<file path="config.mk">
export PLATFORM = ihp-sg13g2
export DESIGN_NAME = mem_copy_engine
export DESIGN_NICKNAME = d
export VERILOG_FILES = /design/src/rtl/mem_copy_engine.sv
export SDC_FILE = /design/constraint.sdc
export NUM_CORES = 1
export LEC_CHECK = 0
export BUFFER_PORTS_ARGS = -buffer_cell sg13g2_buf_2
export CAP_MARGIN = 20
export CELL_PAD_IN_SITES_DETAIL_PLACEMENT = 1
export CELL_PAD_IN_SITES_GLOBAL_PLACEMENT = 2
export CORE_MARGIN = 25
export CORE_UTILIZATION = 32
export DETAILED_ROUTE_END_ITERATION = 12
export GPL_ROUTABILITY_DRIVEN = 0
export GPL_TIMING_DRIVEN = 0
export PLACE_DENSITY = 0.84
export SYNTH_ARGS = -nofsm -noshare
export SYNTH_HDL_FRONTEND = slang
export SYNTH_SLANG_ARGS = --single-unit
</file>
<file path="constraint.sdc">
create_clock -name clk -period 2.5 [get_ports clk]
set_clock_uncertainty 0.05 [all_clocks]
set_input_delay 0.5 -clock clk [delete_from_list [all_inputs] [get_ports clk]]
set_output_delay 0.5 -clock clk [all_outputs]
set_load 0.005 [all_outputs]
</file>
<file path="src/rtl/mem_copy_engine.sv">
// Word-by-word memory copy engine: reads src+i, then writes dst+i, for len words, against a single synchronous memory port.
// Optional COPY_FILL_EN macro adds a fill mode that writes a constant to dst+i at one word per cycle.
module mem_copy_engine #(
  parameter int unsigned ADDRWIDTH = 12,
  parameter int unsigned DATAWIDTH = 16
) (
  input  logic                 clk,
  input  logic                 rst_n,
  input  logic                 start,
  input  logic [ADDRWIDTH-1:0] src,
  input  logic [ADDRWIDTH-1:0] dst,
  input  logic [ADDRWIDTH-1:0] len,
  output logic                 busy,
  output logic                 done,
  output logic [ADDRWIDTH-1:0] mem_addr,
  output logic [DATAWIDTH-1:0] mem_d,
  output logic                 mem_load,
  input  logic [DATAWIDTH-1:0] mem_q
`ifdef COPY_FILL_EN
  ,
  input  logic                 fill,
  input  logic [DATAWIDTH-1:0] fill_val
`endif
);

  typedef enum logic [1:0] {IDLE, RD, WR, DONE} state_e;

  state_e               state_q, state_d;
  logic [ADDRWIDTH-1:0] src_q, src_d;
  logic [ADDRWIDTH-1:0] dst_q, dst_d;
  logic [ADDRWIDTH-1:0] len_q, len_d;
  logic [ADDRWIDTH-1:0] i_q, i_d;
  logic [ADDRWIDTH-1:0] i_inc;

`ifdef COPY_FILL_EN
  logic                 fill_q, fill_d;
  logic [DATAWIDTH-1:0] fill_val_q, fill_val_d;
`endif

  // i never exceeds len-1, so i+1 cannot wrap before the compare
  assign i_inc = i_q + ADDRWIDTH'(1);

  // State and captured-request registers
  always_ff @(posedge clk or negedge rst_n) begin
    if (!rst_n) begin
      state_q    <= IDLE;
      src_q      <= '0;
      dst_q      <= '0;
      len_q      <= '0;
      i_q        <= '0;
`ifdef COPY_FILL_EN
      fill_q     <= 1'b0;
      fill_val_q <= '0;
`endif
    end else begin
      state_q    <= state_d;
      src_q      <= src_d;
      dst_q      <= dst_d;
      len_q      <= len_d;
      i_q        <= i_d;
`ifdef COPY_FILL_EN
      fill_q     <= fill_d;
      fill_val_q <= fill_val_d;
`endif
    end
  end

  // Next state, request capture and memory-port decode
  always_comb begin
    state_d    = state_q;
    src_d      = src_q;
    dst_d      = dst_q;
    len_d      = len_q;
    i_d        = i_q;
`ifdef COPY_FILL_EN
    fill_d     = fill_q;
    fill_val_d = fill_val_q;
`endif
    busy     = 1'b0;
    done     = 1'b0;
    mem_addr = '0;
    mem_d    = '0;
    mem_load = 1'b0;

    unique case (state_q)
      IDLE: begin
        if (start) begin
          if (len != '0) begin
            src_d   = src;
            dst_d   = dst;
            len_d   = len;
            i_d     = '0;
            state_d = RD;
`ifdef COPY_FILL_EN
            fill_d     = fill;
            fill_val_d = fill_val;
            if (fill) state_d = WR;
`endif
          end else begin
            state_d = DONE;
          end
        end
      end
      RD: begin
        busy     = 1'b1;
        mem_addr = src_q + i_q;
        state_d  = WR;
      end
      WR: begin
        busy     = 1'b1;
        mem_addr = dst_q + i_q;
        mem_load = 1'b1;
        mem_d    = mem_q;
        i_d      = i_inc;
        state_d  = (i_inc < len_q) ? RD : DONE;
`ifdef COPY_FILL_EN
        if (fill_q) begin
          mem_d = fill_val_q;
          if (i_inc < len_q) state_d = WR;
        end
`endif
      end
      DONE: begin
        done    = 1'b1;
        state_d = IDLE;
      end
      default: state_d = IDLE;
    endcase
  end

endmodule

</file>
<file path="ihp-sg13g2_excerpts/config.mk">
# Some lines of ihp-sg13g2/config.mk
# A value set with ?= is a default, which the design's own settings replace.
export DONT_USE_CELLS += \
sg13g2_lgcp_1 \
sg13g2_sighold \
sg13g2_slgcp_1 \
sg13g2_dfrbp_2
export CORE_MARGIN ?= 17.5
export PLACE_DENSITY ?= 0.65
export MIN_ROUTING_LAYER    ?= Metal2
export MAX_ROUTING_LAYER    ?= Metal5
</file>
<file path="ihp-sg13g2_excerpts/tech.lef">
# Some lines of ihp-sg13g2/lef/sg13g2_tech.lef
LAYER Metal1
  TYPE ROUTING ;
  DIRECTION HORIZONTAL ;
  PITCH 0.42 ;
  WIDTH 0.16 ;
END Metal1
LAYER Metal2
  TYPE ROUTING ;
  DIRECTION VERTICAL ;
  PITCH 0.48 ;
  WIDTH 0.20 ;
END Metal2
LAYER Metal3
  TYPE ROUTING ;
  DIRECTION HORIZONTAL ;
  PITCH 0.42 ;
  WIDTH 0.20 ;
END Metal3
LAYER Metal4
  TYPE ROUTING ;
  DIRECTION VERTICAL ;
  PITCH 0.48 ;
  WIDTH 0.20 ;
END Metal4
LAYER Metal5
  TYPE ROUTING ;
  DIRECTION HORIZONTAL ;
  PITCH 0.42 ;
  WIDTH 0.20 ;
END Metal5
# Some lines of ihp-sg13g2/lef/sg13g2_stdcell.lef
SITE CoreSite
  CLASS CORE ;
  SIZE 0.48 BY 3.78 ;
END CoreSite
</file>
<file path="ihp-sg13g2_excerpts/setRC.tcl">
# Some lines of ihp-sg13g2/setRC.tcl
# Resistance in kohm and capacitance in pF, per um of wire. Final timing uses extracted values instead.
set_layer_rc -layer Metal2 -resistance 2.53519E-03 -capacitance 1.69121E-04
set_layer_rc -layer Metal3 -resistance 1.54329E-03 -capacitance 1.82832E-04
set_layer_rc -layer Metal4 -resistance 6.31424E-04 -capacitance 1.66454E-04
set_layer_rc -layer Metal5 -resistance 6.84051E-04 -capacitance 8.57431E-05
set_wire_rc -signal -resistance 2.07259E-03 -capacitance 1.73072E-04
set_wire_rc -clock -resistance 2.48603E-03 -capacitance 1.44812E-04
</file>
<file path="ihp-sg13g2_excerpts/cells.lib">
/* Excerpt of the cell library that the flow read, with its values unchanged. It holds, for a
   selection of cell families, the type with the most instances after synthesis of run 1. It also
   covers part of the worst setup path after layout of run 1. Some of that path's arcs have their
   delay table, with only the index points near the path's slews and loads. Where several tables fit
   an arc's edges, the slowest sets its delay; tables that set no delay on this path are left out.
   Further tables are examples, with their first few index points only. Other cells, attributes and
   tables are omitted. */
/* ihp-sg13g2/lib/sg13g2_stdcell_typ_1p20V_25C.lib */
library (sg13g2_stdcell_typ_1p20V_25C) {
  delay_model : table_lookup;
  capacitive_load_unit (1,pf);
  leakage_power_unit : "1pW";
  time_unit : "1ns";
  voltage_unit : "1V";
  nom_temperature : 25;
  nom_voltage : 1.2;
  operating_conditions (sg13g2_stdcell_typ_1p20V_25C) {
    process : 1;
    temperature : 25;
    voltage : 1.2;
  }
  lu_table_template (TIMING_DELAY_7x7ds1) {
    variable_1 : input_net_transition;
    variable_2 : total_output_net_capacitance;
  }
  power_lut_template (passive_POWER_7x1ds1) {
    variable_1 : input_transition_time;
  }
  cell (sg13g2_buf_1) {
    area : 7.2576;
    pin (X) {
      direction : "output";
      function : "A";
      timing () {
        related_pin : "A";
        timing_sense : positive_unate;
        timing_type : combinational;
        cell_fall (TIMING_DELAY_7x7ds1) {
          index_1 ("0.0186, 0.0966, 0.174");
          index_2 ("0.001, 0.0234, 0.039");
          values ( \
            "0.0526983, 0.107891, 0.142774", \
            "0.0854813, 0.142136, 0.177085", \
            "0.105421, 0.163464, 0.198522" \
          );
        }
      }
    }
    pin (A) {
      direction : "input";
      capacitance : 0.00226339;
    }
  }
  cell (sg13g2_dfrbpq_1) {
    area : 48.9888;
    cell_leakage_power : 510.516;
    pin (Q) {
      direction : "output";
      function : "IQ";
    }
    pin (CLK) {
      direction : "input";
      capacitance : 0.00276968;
      internal_power () {
        rise_power (passive_POWER_7x1ds1) {
          index_1 ("0.0186, 0.0966, 0.174");
          values ( \
            "0.0110468, 0.0106605, 0.0106869" \
          );
        }
      }
    }
    pin (D) {
      direction : "input";
      capacitance : 0.00141962;
    }
    pin (RESET_B) {
      direction : "input";
      capacitance : 0.00508666;
    }
    ff (IQ,IQN) {
      clear : "RESET_B'";
      clocked_on : "CLK";
      next_state : "D";
    }
  }
  cell (sg13g2_inv_8) {
    area : 18.144;
    pin (Y) {
      direction : "output";
      function : "!(A)";
      timing () {
        related_pin : "A";
        timing_sense : negative_unate;
        timing_type : combinational;
        cell_rise (TIMING_DELAY_7x7ds1) {
          index_1 ("0.0186, 0.0966, 0.174");
          index_2 ("0.001, 0.1872");
          values ( \
            "0.0163317, 0.0846279", \
            "0.0300496, 0.127015", \
            "0.0366033, 0.160663" \
          );
        }
      }
    }
    pin (A) {
      direction : "input";
      capacitance : 0.0224507;
    }
  }
  cell (sg13g2_mux2_1) {
    area : 18.144;
    cell_leakage_power : 246.339;
    pin (X) {
      direction : "output";
      function : "(!S*A0)+(S*A1)";
      timing () {
        related_pin : "S";
        timing_sense : positive_unate;
        timing_type : combinational;
        when : "(!A0 * A1)";
        cell_rise (TIMING_DELAY_7x7ds1) {
          index_1 ("0.0966, 0.174, 0.3294");
          index_2 ("0.001, 0.0234, 0.039");
          values ( \
            "0.113414, 0.183284, 0.227079", \
            "0.136715, 0.207691, 0.251577", \
            "0.171314, 0.244714, 0.288712" \
          );
        }
      }
    }
    pin (A0) {
      direction : "input";
      capacitance : 0.00278055;
    }
    pin (A1) {
      direction : "input";
      capacitance : 0.00288461;
    }
    pin (S) {
      direction : "input";
      capacitance : 0.00505031;
    }
  }
  cell (sg13g2_nand2_1) {
    area : 7.2576;
    pin (Y) {
      direction : "output";
      function : "!(A*B)";
      timing () {
        related_pin : "B";
        timing_sense : negative_unate;
        timing_type : combinational;
        cell_fall (TIMING_DELAY_7x7ds1) {
          index_1 ("0.0186, 0.0966");
          index_2 ("0.001, 0.0234");
          values ( \
            "0.0350609, 0.128175", \
            "0.0596944, 0.16506" \
          );
        }
      }
    }
    pin (A) {
      direction : "input";
      capacitance : 0.00288593;
    }
    pin (B) {
      direction : "input";
      capacitance : 0.00297812;
    }
  }
  cell (sg13g2_o21ai_1) {
    area : 9.072;
    cell_leakage_power : 126.64;
    pin (Y) {
      direction : "output";
      function : "!((A1+A2)*B1)";
    }
    pin (A1) {
      direction : "input";
      capacitance : 0.00337155;
    }
    pin (A2) {
      direction : "input";
      capacitance : 0.0033406;
    }
    pin (B1) {
      direction : "input";
      capacitance : 0.00320963;
    }
  }
}
</file>
* Yosys cells after proc, flatten, opt, wreduce, memory -nomap -nowiden *
Cells that the tools add are included.

storage, ports and cells
  register bits = 50
  word-level logic and storage cells = 32

operators by class
  eq/ne operators = 5
  add/sub/neg operators = 3
  reductions and logical operators = 6
  order comparisons = 1
  muxes and demuxes = 12

operator list
  operator                 count
  $pmux W12 S2             2
  $add A12 B12 Y12         2
  $mux W12                 2
  $mux W16                 1
  $add A12 B1 Y12 const B  1
  $lt A12 B12 Y1           1
  $reduce_bool A12 Y1      1
  $pmux W2 S4              1
  $mux W2                  3
  $reduce_and A3 Y1        2
  $eq A2 B2 Y1 const B     2
  $ne A2 B2 Y1 const B     2
  $mux W1                  3
  $eq A2 B1 Y1 const B     1
  $logic_not A2 Y1         1
  $reduce_bool A2 Y1       1
  $reduce_or A2 Y1         1

* Logic depth before layout (Yosys ltp) *
Gate-level depths: netlist of run 1.

  depth after elaboration = 4
  mapped depth = 14
  gate-level depth less buffers = 11

* Worst setup path after synthesis of run 1 *
Ideal clock, no wire load.

  path type = reg2out
  from = register state_q[1]
  to = output port mem_addr[10]
  path slack = 0.107 ns
  cell stages (with the launch flop) = 15
  arrival time = 1.843 ns
  data required time = 1.950 ns
  cell sequence = dfrbpq_1 buf_8 nand2b_2 buf_8 inv_8 buf_16 mux2_1 a221oi_1 and2_1 a221oi_1 a21o_1 a221oi_1 o21ai_1 a21o_1 a21oi_2

on the way
  cells in the longest elaborated chain, start to end = 2
  elaborated cells between the ends (all ways) = 3
  classes of those cells = eq/ne: 2; mux: 1

RTL lines
  what                                          line  RTL
  start: declaration                            28    state_e state_q, state_d;
  start signal: assignment                      56    state_q <= state_d;
  $eq A2 B2 Y1 or $eq A2 B1 Y1 (tied branches)  85    unique case (state_q)
  $pmux W12 S2 (*)                              85
  end: declaration                              15    output logic [ADDRWIDTH-1:0] mem_addr,

Mark *: on every way between the ends. The rest lies on a longest branch, timed or not.

* Worst setup path after layout of run 1 *
  from = register state_q[0]
  to = output port mem_addr[10]

The elaborated chain is that of the path after synthesis.

* The excerpt's cells in the synthesized netlist of run 1 *
cells by type
  library cell      count  area of all instances (um^2)
  dfrbpq_1          50     2,449.4
  o21ai_1           42     381.0
  mux2_1            41     743.9
  nand2_1           31     225.0
  buf_1             24     174.2
  inv_8             1      18.1
  other types (27)  209    2,093.6
  total             398    6,085.3

* Slew, load and delay along the final worst setup path of run 1 *
Loads are pin plus wire capacitance. Wire resistance can move a delay away from a plain table lookup.

launch
  path type = reg2out
  clock arrival at the launching flip-flop = 0.2355 ns

arcs
  library cell  arc     edge in and out  input wire delay (ns)  input transition (ns)  load (pF)  arc delay (ns)  arrival at the output (ns)
  dfrbpq_2      CLK->Q  rise->fall       0.0000                 0.0555                 0.0070     0.1928          0.4283
  nand2b_2      A_N->Y  fall->fall       0.0001                 0.0253                 0.0089     0.1054          0.5338
  buf_8         A->X    fall->fall       0.0001                 0.0441                 0.0440     0.0898          0.6237
  inv_8         A->Y    fall->rise       0.0017                 0.0317                 0.0217     0.0267          0.6521
  buf_16        A->X    rise->rise       0.0001                 0.0206                 0.0283     0.0622          0.7145
  buf_1         A->X    rise->rise       0.0004                 0.0209                 0.0228     0.1143          0.8292
  mux2_1        S->X    rise->rise       0.0001                 0.0995                 0.0169     0.1639          0.9932
  nand2_1       B->Y    rise->fall       0.0003                 0.0832                 0.0062     0.0795          1.0730
  a221oi_1      B1->Y   fall->rise       0.0001                 0.0541                 0.0118     0.2045          1.2776
  a221oi_1      C1->Y   rise->fall       0.0002                 0.2068                 0.0046     0.0838          1.3616
  buf_2         A->X    fall->fall       0.0000                 0.0880                 0.0145     0.1117          1.4734
  a21o_1        A1->X   fall->fall       0.0002                 0.0360                 0.0082     0.1193          1.5928
  a221oi_1      A2->Y   fall->rise       0.0001                 0.0417                 0.0044     0.1576          1.7505
  buf_2         A->X    rise->rise       0.0000                 0.1224                 0.0176     0.1274          1.8780
  o21ai_1       A2->Y   rise->fall       0.0004                 0.0491                 0.0090     0.0838          1.9622
  buf_1         A->X    fall->fall       0.0001                 0.0895                 0.0077     0.0993          2.0615
  a21o_1        A2->X   fall->fall       0.0001                 0.0345                 0.0101     0.1331          2.1947
  a21oi_2       A1->Y   fall->rise       0.0002                 0.0474                 0.0073     0.0707          2.2656
  buf_2         A->X    rise->rise       0.0001                 0.0783                 0.0082     0.0958          2.3616

at the end point
  arrival time = 2.3617 ns
  data required time = 1.9500 ns
  path slack = -0.4117 ns

==> results of run 1 <==
==> cells in the mapped netlist <==
master,instances,area share
o21ai_1,42,0.063
nand2b_2,1,0.0024
or4_1,1,0.0024
xor2_1,5,0.012
mux2_1,41,0.12
a221oi_1,11,0.026
nor4_1,3,0.0054
a22oi_1,5,0.0089
nand3b_1,1,0.0021
nor2_1,39,0.047
nand2_1,31,0.037
buf_16,1,0.0075
a21oi_1,16,0.024
nor3_2,1,0.0027
nand2_2,1,0.0018
dfrbpq_1,50,0.40
or2_1,1,0.0015
a21o_1,9,0.019
inv_1,26,0.023
nand2b_1,7,0.010
xnor2_1,19,0.045
and4_1,3,0.0072
and2_1,29,0.043
a21oi_2,2,0.0048
nand4_1,4,0.0072
buf_2,2,0.0030
buf_8,2,0.0078
buf_1,24,0.029
nor3_1,4,0.0060
nand3_1,11,0.016
nor2_2,1,0.0018
inv_8,1,0.0030
nor2b_1,4,0.0060
==> path summary, 6_finish.rpt <==
kind	endpoint	slack [ns]	cells past startpoint
worst max-delay path	mem_addr[10]	-0.41	18
worst min-delay path	src_q[2]$_DFFE_PN0P_	0.27	2
worst max register to register	state_q[1]$_DFFE_PN0P_	0.35	13
worst min register to register	src_q[2]$_DFFE_PN0P_	0.27	2
max in group asynchronous	dst_q[6]$_DFFE_PN0P_	1.46	3
min in group asynchronous	src_q[5]$_DFFE_PN0P_	0.60	2
==> power groups by stage <==
stage | registers, mW | clock network [mW] | logic [mW]
after floorplan | 1.62 | 0 | 1.09
after global placement | 1.66 | 0 | 1.51
after detailed placement | 1.67 | 0 | 1.62
after CTS | 1.66 | 0.346 | 1.73
after global routing | 1.68 | 0.382 | 1.91
final | 1.65 | 0.338 | 1.72
==> through the flow <==
stage | setup TNS, ns | power, mW | std cells | worst slack [ns]
global route | -2.26 | 3.97 | 548 | -0.570
finish | -1.31 | 3.71 | 548 | -0.412
detailed placement | -1.80 | 3.29 | 509 | -0.615
floorplan | 0 | 2.71 | 398 | 0.107
global placement | -0.426 | 3.17 | 483 | -0.215
CTS | -1.08 | 3.74 | 544 | -0.375
==> kinds of logic (layout without fill, tap and decap cells) <==
logic type	Yosys count	count (layout)	share of synthesized area
AND/OR/NAND/NOR	142	142	0.200
AO/OA/AOI/OAI	85	85	0.145
buffers and inverters	56	206	0.0730
flip-flops	50	50	0.403
multiplexers	41	41	0.122
XOR/XNOR	24	24	0.0572
==> sequential cells by signal (all words and copies together), names as in the netlist <==
signal,cells
dst_q,12
state_q,2
i_q,12
len_q,12
src_q,12
==> final cells by class <==
| class | instances | area share |
|---|---|---|
| Buffer | 28 | 0.0349 |
| Inverter | 27 | 0.0213 |
| Clock inverter | 6 | 0.00437 |
| Timing Repair Buffer | 136 | 0.165 |
| Multi-Input combinational cell | 292 | 0.429 |
| Clock buffer | 9 | 0.0175 |
| Sequential cell | 50 | 0.328 |
==> worst register-to-register path, stage delays in order, from the launching register on <==
cell and delay (ns):
dfrbpq_1 0.18, buf_2 0.12, and4_1 0.16, buf_1 0.12, and4_1 0.18, buf_1 0.12
nand2_1 0.13, nor2_2 0.17, nand2_2 0.14, nor2_1 0.17, a221oi_1 0.13, o21ai_1 0.10
a221oi_1 0.07, or4_1 0.21
==> routing by layer <==
metal,up-vias,part of all wire
Metal5,-,0
Metal4,0,0.018
Metal3,37,0.45
Metal2,1557,0.53
Metal1,1690,-
==> what timing repair did <==
item	CTS	global route
setup buffers	20	6
endpoints found under the setup margin	19	7
gates resized for setup	15	3
pin swaps	13	9
==> results.tsv, run 1 <==
stage	metric	value	unit
synthesis	Synth Cell Area	6090	sq um
detailed_routing	Metal4 Wirelength	295	um
global_route	GRT overflow	0	
finish	Area Overhead vs Synth	22.9	%
detailed_routing	vias	3284	
synthesis	Warnings, synthesis	1	
clock_network	Clock Latency Late Sink	0.24	ns
finish	area of all placed cells without fillers	7480	sq um
finish	Final Util	0.400	
detailed_routing	DR vias/cell	5.99	
synthesis	synth unique cells	33	
floorplanning	Initial Utilization	0.326	
run	max_cap viols	0	
timing	Final Worst Setup Slack	-0.412	ns
worst_setup_path	required time of the critical path	1.95	ns
floorplanning	Tap Count	0	
synthesis	Syn Inst Count	398	
clock_network	CTS H-Tree Depth	3	
clock_network	CTS Buffer Depth	2	
detailed_routing	first-pass detailed-route iteration total	4	
timing	smallest hold slack	0.271	ns
global_route	Metal2 GRT Util	0.157	
clock_network	Reg clk slew, reported paths	0.06	ns
hold_path	Hold Crit Start	src_q[2]$_DFFE_PN0P_	
timing	Worst-Margin Slew	0.322	ns
synthesis	Synth Net Count	453	
placement	Final HPWL DP	13500	um
outcome	status	finished, violations left	
power	Pleak	685	nW
worst_setup_path	critical setup path kind	flop to output pin	
detailed_routing	Metal3 WL	7560	um
worst_setup_path	Critical Path End Type	output pin	
power	P_sw	1.20	mW
finish	commonest non-fill, non-tap cells in the layout	buf_2 (96), buf_1 (62), dfrbpq_1 (49)	
clock_network	TritonCTS Buffers	9	
timing	Final Cycle Share	1.16	
clock_network	TritonCTS clock tree	built	
finish	Filler cells	1374	
global_route	initial antenna violation count	0	
finish	multi-input logic area	3210	sq um
detailed_routing	DR DRC count	0	
worst_setup_path	Setup crit start kind	flop	
timing	max-fanout violation count	0	
timing	Slew Viols, Final	0	
worst_setup_path	CP Cell Sequence	nand2b_2 > buf_8 > inv_8 > buf_16 > buf_1 > mux2_1 > nand2_1 > a221oi_1 > a221oi_1 > buf_2 > a21o_1 > a221oi_1 > buf_2 > o21ai_1 > buf_1 > a21o_1 > a21oi_2 > buf_2	
global_route	Metal3 usage	0.105	
synthesis	Seq cells post-synth	50	
floorplanning	Die X	188	um
power	Reg power frac	0.445	
floorplanning	Core Area	18700	sq um
detailed_routing	Routed Antenna Nets	0	
worst_setup_path	worst r2r src	i_q[2]$_DFFE_PN0P_	
power	Combinational Power Share	0.464	
timing	RSZ-0062 raised after global routing	yes	
floorplanning	Die Span Y	188	um
power	Pint	2.51	mW
worst_setup_path	biggest cell delay along the critical path	0.20	ns
power	Sw Ratio	0.323	
detailed_routing	first-iteration detailed-routing DRC count	127	
timing	fmax	343	MHz
worst_setup_path	Critical Path AT	2.36	ns
synthesis	register area share after synthesis	0.403	
finish	commonest non-fill, non-tap cell in the layout	buf_2	
detailed_routing	final wirelength	16800	um
clock_network	CTS root buffer	buf_4	
finish	Diodes inserted	0	
power	power density cells	496	nW/um^2
outcome	violated checks	setup timing	
power	clock share of power	0.091	
placement	dpl cell area	7050	sq um
timing	final number of hold-violating endpoints	0	
floorplanning	row count	36	
hold_path	Hold Crit Class	flop to flop	
floorplanning	die area	35300	sq um
finish	Nets	599	
detailed_routing	drt wl/cell	30.7	um
placement	I/O Buffers	85	
worst_setup_path	WP buf/inv	8	
clock_network	clk sink count	50	
floorplanning	Top-Level Pins	86	
global_route	Total GRT Usage	0.0647	
finish	sequential cell area	2450	sq um
global_route	first-pass GRT wire length	26000	um
clock_network	CTS hold repair buffers	0	
timing	minimum clock period	2.91	ns
worst_setup_path	critical path's slowest cell	a221oi_1	
global_route	global route hottest layer	Metal2	
global_route	Metal4 Usage GRT	0.00248	
worst_setup_path	Max Fanout on Critical Path	3	
timing	Setup violations, final	6	
power	Peak VDD IR	4940	uV
global_route	vias in the first global route	3583	
finish	proportion of layout cells with a drive suffix above 1	0.224	
synthesis	mean area per synthesized cell	15.3	sq um
global_route	pin count of the biggest net entering global routing	9	
worst_setup_path	CP Launch Point	state_q[0]$_DFFE_PN0P_	
timing	slew margin rel.	0.871	
detailed_routing	WL Metal2	8970	um
worst_setup_path	Crit path max-delay family	compound AO/OA/AOI/OAI gates	
(Power assumes the default switching activity.)
==> inputs of run 2 (changes only) <==
--- a/config.mk
+++ b/config.mk
@@ -13,7 +13,6 @@
 export CORE_UTILIZATION = 32
 export DETAILED_ROUTE_END_ITERATION = 12
 export GPL_ROUTABILITY_DRIVEN = 0
-export GPL_TIMING_DRIVEN = 0
 export PLACE_DENSITY = 0.84
 export SYNTH_ARGS = -nofsm -noshare
 export SYNTH_HDL_FRONTEND = slang
==> results.tsv, run 2 (synthesis results as in run 1) <==
stage	metric	value	unit
outcome	status	finished, violations left	
outcome	violated checks	setup timing	
timing	RSZ-0062 raised after global routing	yes	
detailed_routing	first-pass detailed-route iteration total	4	
finish	sequential cell area	2450	sq um
hold_path	Hold Crit Class	flop to flop	
global_route	pin count of the biggest net entering global routing	9	
detailed_routing	final wirelength	16000	um
floorplanning	row count	36	
worst_setup_path	Critical Path End Type	output pin	
timing	fmax	366	MHz
clock_network	TritonCTS clock tree	built	
worst_setup_path	Max Fanout on Critical Path	7	
run	max_cap viols	0	
timing	Setup violations, final	6	
timing	smallest hold slack	0.273	ns
floorplanning	Top-Level Pins	86	
floorplanning	die area	35300	sq um
hold_path	Hold Crit Start	dst_q[11]$_DFFE_PN0P_	
detailed_routing	drt wl/cell	29.0	um
timing	final number of hold-violating endpoints	0	
finish	Filler cells	1396	
timing	Final Cycle Share	1.09	
timing	setup_tns	-0.767	ns
finish	commonest non-fill, non-tap cells in the layout	buf_2 (94), buf_1 (66), dfrbpq_1 (49)	
floorplanning	Core Area	18700	sq um
detailed_routing	DR DRC count	0	
clock_network	CTS H-Tree Depth	3	
placement	Final HPWL DP	13100	um
worst_setup_path	Setup crit start kind	flop	
global_route	vias in the first global route	3395	
detailed_routing	vias	3214	
global_route	first-pass GRT wire length	24100	um
floorplanning	Tap Count	0	
clock_network	TritonCTS Buffers	9	
finish	Area Overhead vs Synth	22.4	%
detailed_routing	first-iteration detailed-routing DRC count	163	
clock_network	CTS Buffer Depth	2	
detailed_routing	Metal3 WL	6680	um
clock_network	CTS root buffer	buf_4	
timing	Slew Viols, Final	0	
clock_network	Clock Latency Late Sink	0.24	ns
detailed_routing	DR vias/cell	5.84	
timing	slew margin rel.	0.803	
worst_setup_path	critical setup path kind	flop to output pin	
detailed_routing	WL Metal2	8930	um
placement	Place WS	0.0318	ns
timing	Worst-Margin Slew	0.495	ns
worst_setup_path	CP Launch Point	state_q[0]$_DFFE_PN0P_	
power	Peak VDD IR	5370	uV
power	Pleak	681	nW
finish	proportion of layout cells with a drive suffix above 1	0.224	
global_route	GRT overflow	0	
clock_network	clk sink count	50	
floorplanning	Initial Utilization	0.326	
finish	multi-input logic area	3220	sq um
clock_network	Reg clk slew, reported paths	0.05	ns
worst_setup_path	worst r2r src	i_q[0]$_DFFE_PN0P_	
timing	minimum clock period	2.73	ns
global_route	initial antenna violation count	0	
finish	Final Util	0.399	
timing	max-fanout violation count	0	
finish	commonest non-fill, non-tap cell in the layout	buf_2	
global_route	Total GRT Usage	0.0599	
detailed_routing	Metal4 Wirelength	365	um
worst_setup_path	Critical Path AT	2.18	ns
finish	Nets	601	
power	power density cells	493	nW/um^2
timing	Final Worst Setup Slack	-0.231	ns
floorplanning	Die X	188	um
finish	Diodes inserted	0	
placement	I/O Buffers	85	
worst_setup_path	required time of the critical path	1.95	ns
detailed_routing	Routed Antenna Nets	0	
floorplanning	Die Span Y	188	um
[run 2: changes by cell type in the layout (fill, tap and decap cells not counted), sizes merged]
cell  previous run  this run
buf            173       175
[run 2: what timing repair did]
item,CTS,global route
cloned,0,0
hold endpoints to repair,0,0
pin swaps,9,13
setup buffers,7,10
setup endpoints to repair,3,6
hold buffers,0,0
gates resized for setup,6,8
[run 2: stage by stage]
stage                     power, mW  instances  area (sq um)
after global routing           3.94        550          7450
after floorplan                2.71        398          6090
after global placement         3.23        518          7090
after CTS                      3.67        540          7340
after detailed placement       3.29        518          7090
final                          3.67        550          7450
[run 2: path summary, 6_finish.rpt]
path                       slack, ns                      to  cells past startpoint
min in group asynchronous       0.47    len_q[1]$_DFFE_PN0P_                      1
setup / recovery               -0.23            mem_addr[11]                     16
setup reg to reg                0.19  state_q[1]$_DFFE_PN0P_                     11
max in group asynchronous       1.35   src_q[10]$_DFFE_PN0P_                      4
hold / removal                  0.27   dst_q[11]$_DFFE_PN0P_                      1
hold reg to reg                 0.27   dst_q[11]$_DFFE_PN0P_                      1
[run 2: power by group]
group          internal [mW]  total (mW)  switching [mW]
combinational          0.850        1.68           0.833
sequential              1.51        1.66           0.147
clock                  0.140       0.330           0.189
[run 2: routing by layer]
metal	track usage	part of all wire
Metal2	0.155	0.56
Metal4	0.00149	0.023
Metal5	0	0
Metal3	0.0899	0.42
[run 2: worst max-delay path, cell delays in order (launching register included)]
cell and delay, ns:
dfrbpq_2 0.19, nand2b_2 0.16, inv_8 0.06, buf_1 0.09
buf_2 0.09, mux2_2 0.20, nor3_2 0.10, buf_1 0.11
buf_2 0.09, nand3_1 0.09, and4_1 0.11, a221oi_1 0.16
buf_2 0.13, o21ai_1 0.09, a21o_1 0.14, a21oi_2 0.07
buf_2 0.08
[run 2: area by class of cell]
| cell class | instances | share of cell area |
|---|---|---|
| multi-input cells | 292 | 0.432 |
| flip-flops and latches | 50 | 0.329 |
| repair buffers | 166 | 0.196 |
| inverters | 27 | 0.0214 |
| clock buffers | 9 | 0.0175 |
| clock inverters | 6 | 0.00438 |
==> inputs of run 3 (changes only) <==
--- a/config.mk
+++ b/config.mk
@@ -5,15 +5,16 @@
 export SDC_FILE = /design/constraint.sdc
 export NUM_CORES = 1
 export LEC_CHECK = 0
+export ABC_AREA = 1
 export BUFFER_PORTS_ARGS = -buffer_cell sg13g2_buf_2
 export CAP_MARGIN = 20
 export CELL_PAD_IN_SITES_DETAIL_PLACEMENT = 1
 export CELL_PAD_IN_SITES_GLOBAL_PLACEMENT = 2
 export CORE_MARGIN = 25
-export CORE_UTILIZATION = 32
+export CORE_UTILIZATION = 30
 export DETAILED_ROUTE_END_ITERATION = 12
 export GPL_ROUTABILITY_DRIVEN = 0
-export PLACE_DENSITY = 0.84
+export PLACE_DENSITY = 0.76
 export SYNTH_ARGS = -nofsm -noshare
 export SYNTH_HDL_FRONTEND = slang
 export SYNTH_SLANG_ARGS = --single-unit
==> results.tsv, run 3 <==
stage	metric	value	unit
floorplanning	die area	34100	sq um
detailed_routing	vias	2870	
synthesis	Synth area leader	dfrbpq_1	
power	P_sw	1.06	mW
timing	max-fanout violation count	0	
synthesis	mean area per synthesized cell	13.9	sq um
synthesis	Warnings, synthesis	1	
placement	dpl cell area	6310	sq um
floorplanning	Initial Utilization	0.307	
timing	Slew Viols, Final	0	
power	power density cells	495	nW/um^2
synthesis	Synth area leaders	dfrbpq_1 (45%), nand2_1 (12%), o21ai_1 (7.7%)	
floorplanning	Core Area	17700	sq um
floorplanning	Die Span Y	185	um
outcome	status	finished, violations left	
hold_path	Hold Crit Class	flop to flop	
detailed_routing	DR DRC count	0	
finish	Nets	581	
floorplanning	Die X	185	um
global_route	GRT overflow	0	
clock_network	CTS Buffer Depth	2	
power	Sw Ratio	0.319	
floorplanning	Tap Count	0	
synthesis	register area share after synthesis	0.450	
detailed_routing	drt wl/cell	25.8	um
synthesis	Synth Net Count	447	
detailed_routing	first-pass detailed-route iteration total	4	
global_route	vias in the first global route	3099	
clock_network	CTS H-Tree Depth	3	
global_route	pin count of the biggest net entering global routing	9	
power	Peak VDD IR	5070	uV
global_route	Total GRT Usage	0.0539	
synthesis	Syn Inst Count	392	
timing	Setup violations, final	1	
clock_network	TritonCTS Buffers	9	
worst_setup_path	required time of the critical path	1.95	ns
placement	Final HPWL DP	11000	um
synthesis	share of the synthesized area in the top cell type	0.450	
detailed_routing	first-iteration detailed-routing DRC count	103	
power	Pleak	663	nW
synthesis	Primary FF master, synth	dfrbpq_1	
timing	Worst-Margin Slew	0.250	ns
timing	RSZ-0062 raised after global routing	yes	
finish	Diodes inserted	0	
synthesis	Seq cells post-synth	50	
finish	commonest non-fill, non-tap cells in the layout	buf_2 (92), nand2_1 (78), inv_1 (57)	
floorplanning	Top-Level Pins	86	
worst_setup_path	Max Fanout on Critical Path	6	
outcome	violated checks	setup timing	
floorplanning	row count	35	
timing	fmax	396	MHz
clock_network	Reg clk slew, reported paths	0.05	ns
finish	area of all placed cells without fillers	6720	sq um
timing	Final Worst Setup Slack	-0.0275	ns
detailed_routing	DR vias/cell	5.42	
synthesis	Post-synth top cells	nand2_1 (92), inv_1 (52), dfrbpq_1 (50)	
worst_setup_path	Critical Path End Type	output pin	
power	clock share of power	0.102	
clock_network	CTS root buffer	buf_4	
synthesis	most frequent cell after synthesis	nand2_1	
finish	commonest non-fill, non-tap cell in the layout	buf_2	
power	total power	3.32	mW
clock_network	clk sink count	50	
finish	proportion of layout cells with a drive suffix above 1	0.249	
power	Combinational Power Share	0.406	
power	Pint	2.26	mW
detailed_routing	Routed Antenna Nets	0	
global_route	initial antenna violation count	0	
global_route	first-pass GRT wire length	20500	um
power	Reg power frac	0.492	
detailed_routing	final wirelength	13700	um
finish	Area Overhead vs Synth	23.5	%
timing	Final Cycle Share	1.01	
clock_network	CTS hold repair buffers	0	
clock_network	TritonCTS clock tree	built	
clock_network	Clock Latency Late Sink	0.25	ns
worst_setup_path	Critical Path AT	1.98	ns
worst_setup_path	critical setup path kind	flop to output pin	
timing	minimum clock period	2.53	ns
worst_setup_path	Setup crit start kind	flop	
placement	I/O Buffers	85	
synthesis	synth unique cells	26	
run	max_cap viols	0	
timing	final number of hold-violating endpoints	0	
synthesis	Synth Cell Area	5440	sq um
timing	slew margin rel.	0.900	
run 3: final cells by class:
cell class	instances	area, sq um
Fill cell	1338	11000
Inverter	54	303
Sequential cell	50	2450
Clock inverter	6	32.7
Timing Repair Buffer	135	1160
Clock buffer	9	131
Multi-Input combinational cell	276	2630
run 3: routing by layer:
metal | up-vias | global-route usage | wire (um)
Metal1 | 1553 | - | -
Metal2 | 1301 | 0.129 | 7330
Metal3 | 16 | 0.0904 | 6270
Metal4 | 0 | 0 | 89
Metal5 | - | 0 | 0
run 3: cell families after synthesis:
| logic type | share of synthesized area |
|---|---|
| AND/OR/NAND/NOR | 0.268 |
| AO/OA/AOI/OAI | 0.112 |
| buffers and inverters | 0.0754 |
| flip-flops | 0.450 |
| multiplexers | 0.0567 |
| XOR/XNOR | 0.0374 |
run 3: critical path, stage by stage, from the launching register on:
cell	delay, ns
dfrbpq_2	0.22
inv_4	0.04
nand2_2	0.11
buf_8	0.11
o21ai_1	0.15
nand2b_1	0.13
nand2_2	0.07
buf_1	0.09
buf_2	0.08
nand2_2	0.04
nand2_2	0.06
nand2_2	0.04
nand3_1	0.10
nand2_2	0.06
nand2_2	0.05
nand2_2	0.04
nand2_2	0.06
nand2_2	0.04
nand3_1	0.07
a21oi_1	0.08
buf_2	0.10
run 3: worst paths after layout:
kind	from	end	slack [ns]	depth (start not counted)
worst max-delay path	state_q[0]$_DFFE_PN0P_	mem_addr[11]	-0.03	20
worst min-delay path	state_q[0]$_DFFE_PN0P_	state_q[0]$_DFFE_PN0P_	0.25	1
worst max register to register	i_q[0]$_DFFE_PN0P_	state_q[1]$_DFFE_PN0P_	0.57	12
worst min register to register	state_q[0]$_DFFE_PN0P_	state_q[0]$_DFFE_PN0P_	0.25	1
max in group asynchronous	rst_n	i_q[10]$_DFFE_PN0P_	1.39	4
min in group asynchronous	rst_n	dst_q[5]$_DFFE_PN0P_	0.44	1
run 3: through the flow:
step / utilization / cells / hold WS (ns) / setup slack [ns] / TNS [ns]
floorplan: - / 392 / 0.213 / 0.597 / 0
global placement: 0.356 / 491 / 0.225 / 0.304 / 0
detailed placement: 0.356 / 491 / 0.243 / 0.219 / 0
CTS: 0.366 / 508 / 0.229 / 0.0149 / 0
global route: 0.379 / 530 / 0.251 / -0.194 / -0.629
finish: 0.379 / 530 / 0.245 / -0.0275 / -0.0275
run 3: timing repair:
action / 4_1_cts / 5_1_grt
pin swaps: 3 / 15
gates resized for setup: 3 / 20
setup endpoints to repair: 2 / 4
setup buffers: 2 / 22
run 3: power groups by stage:
stage | sequential (mW) | combinational [mW] | clock (mW)
CTS | 1.63 | 1.28 | 0.351
floorplan | 1.60 | 0.827 | 0
detailed placement | 1.65 | 1.27 | 0
global placement | 1.64 | 1.24 | 0
global route | 1.66 | 1.54 | 0.380
finish | 1.63 | 1.35 | 0.338
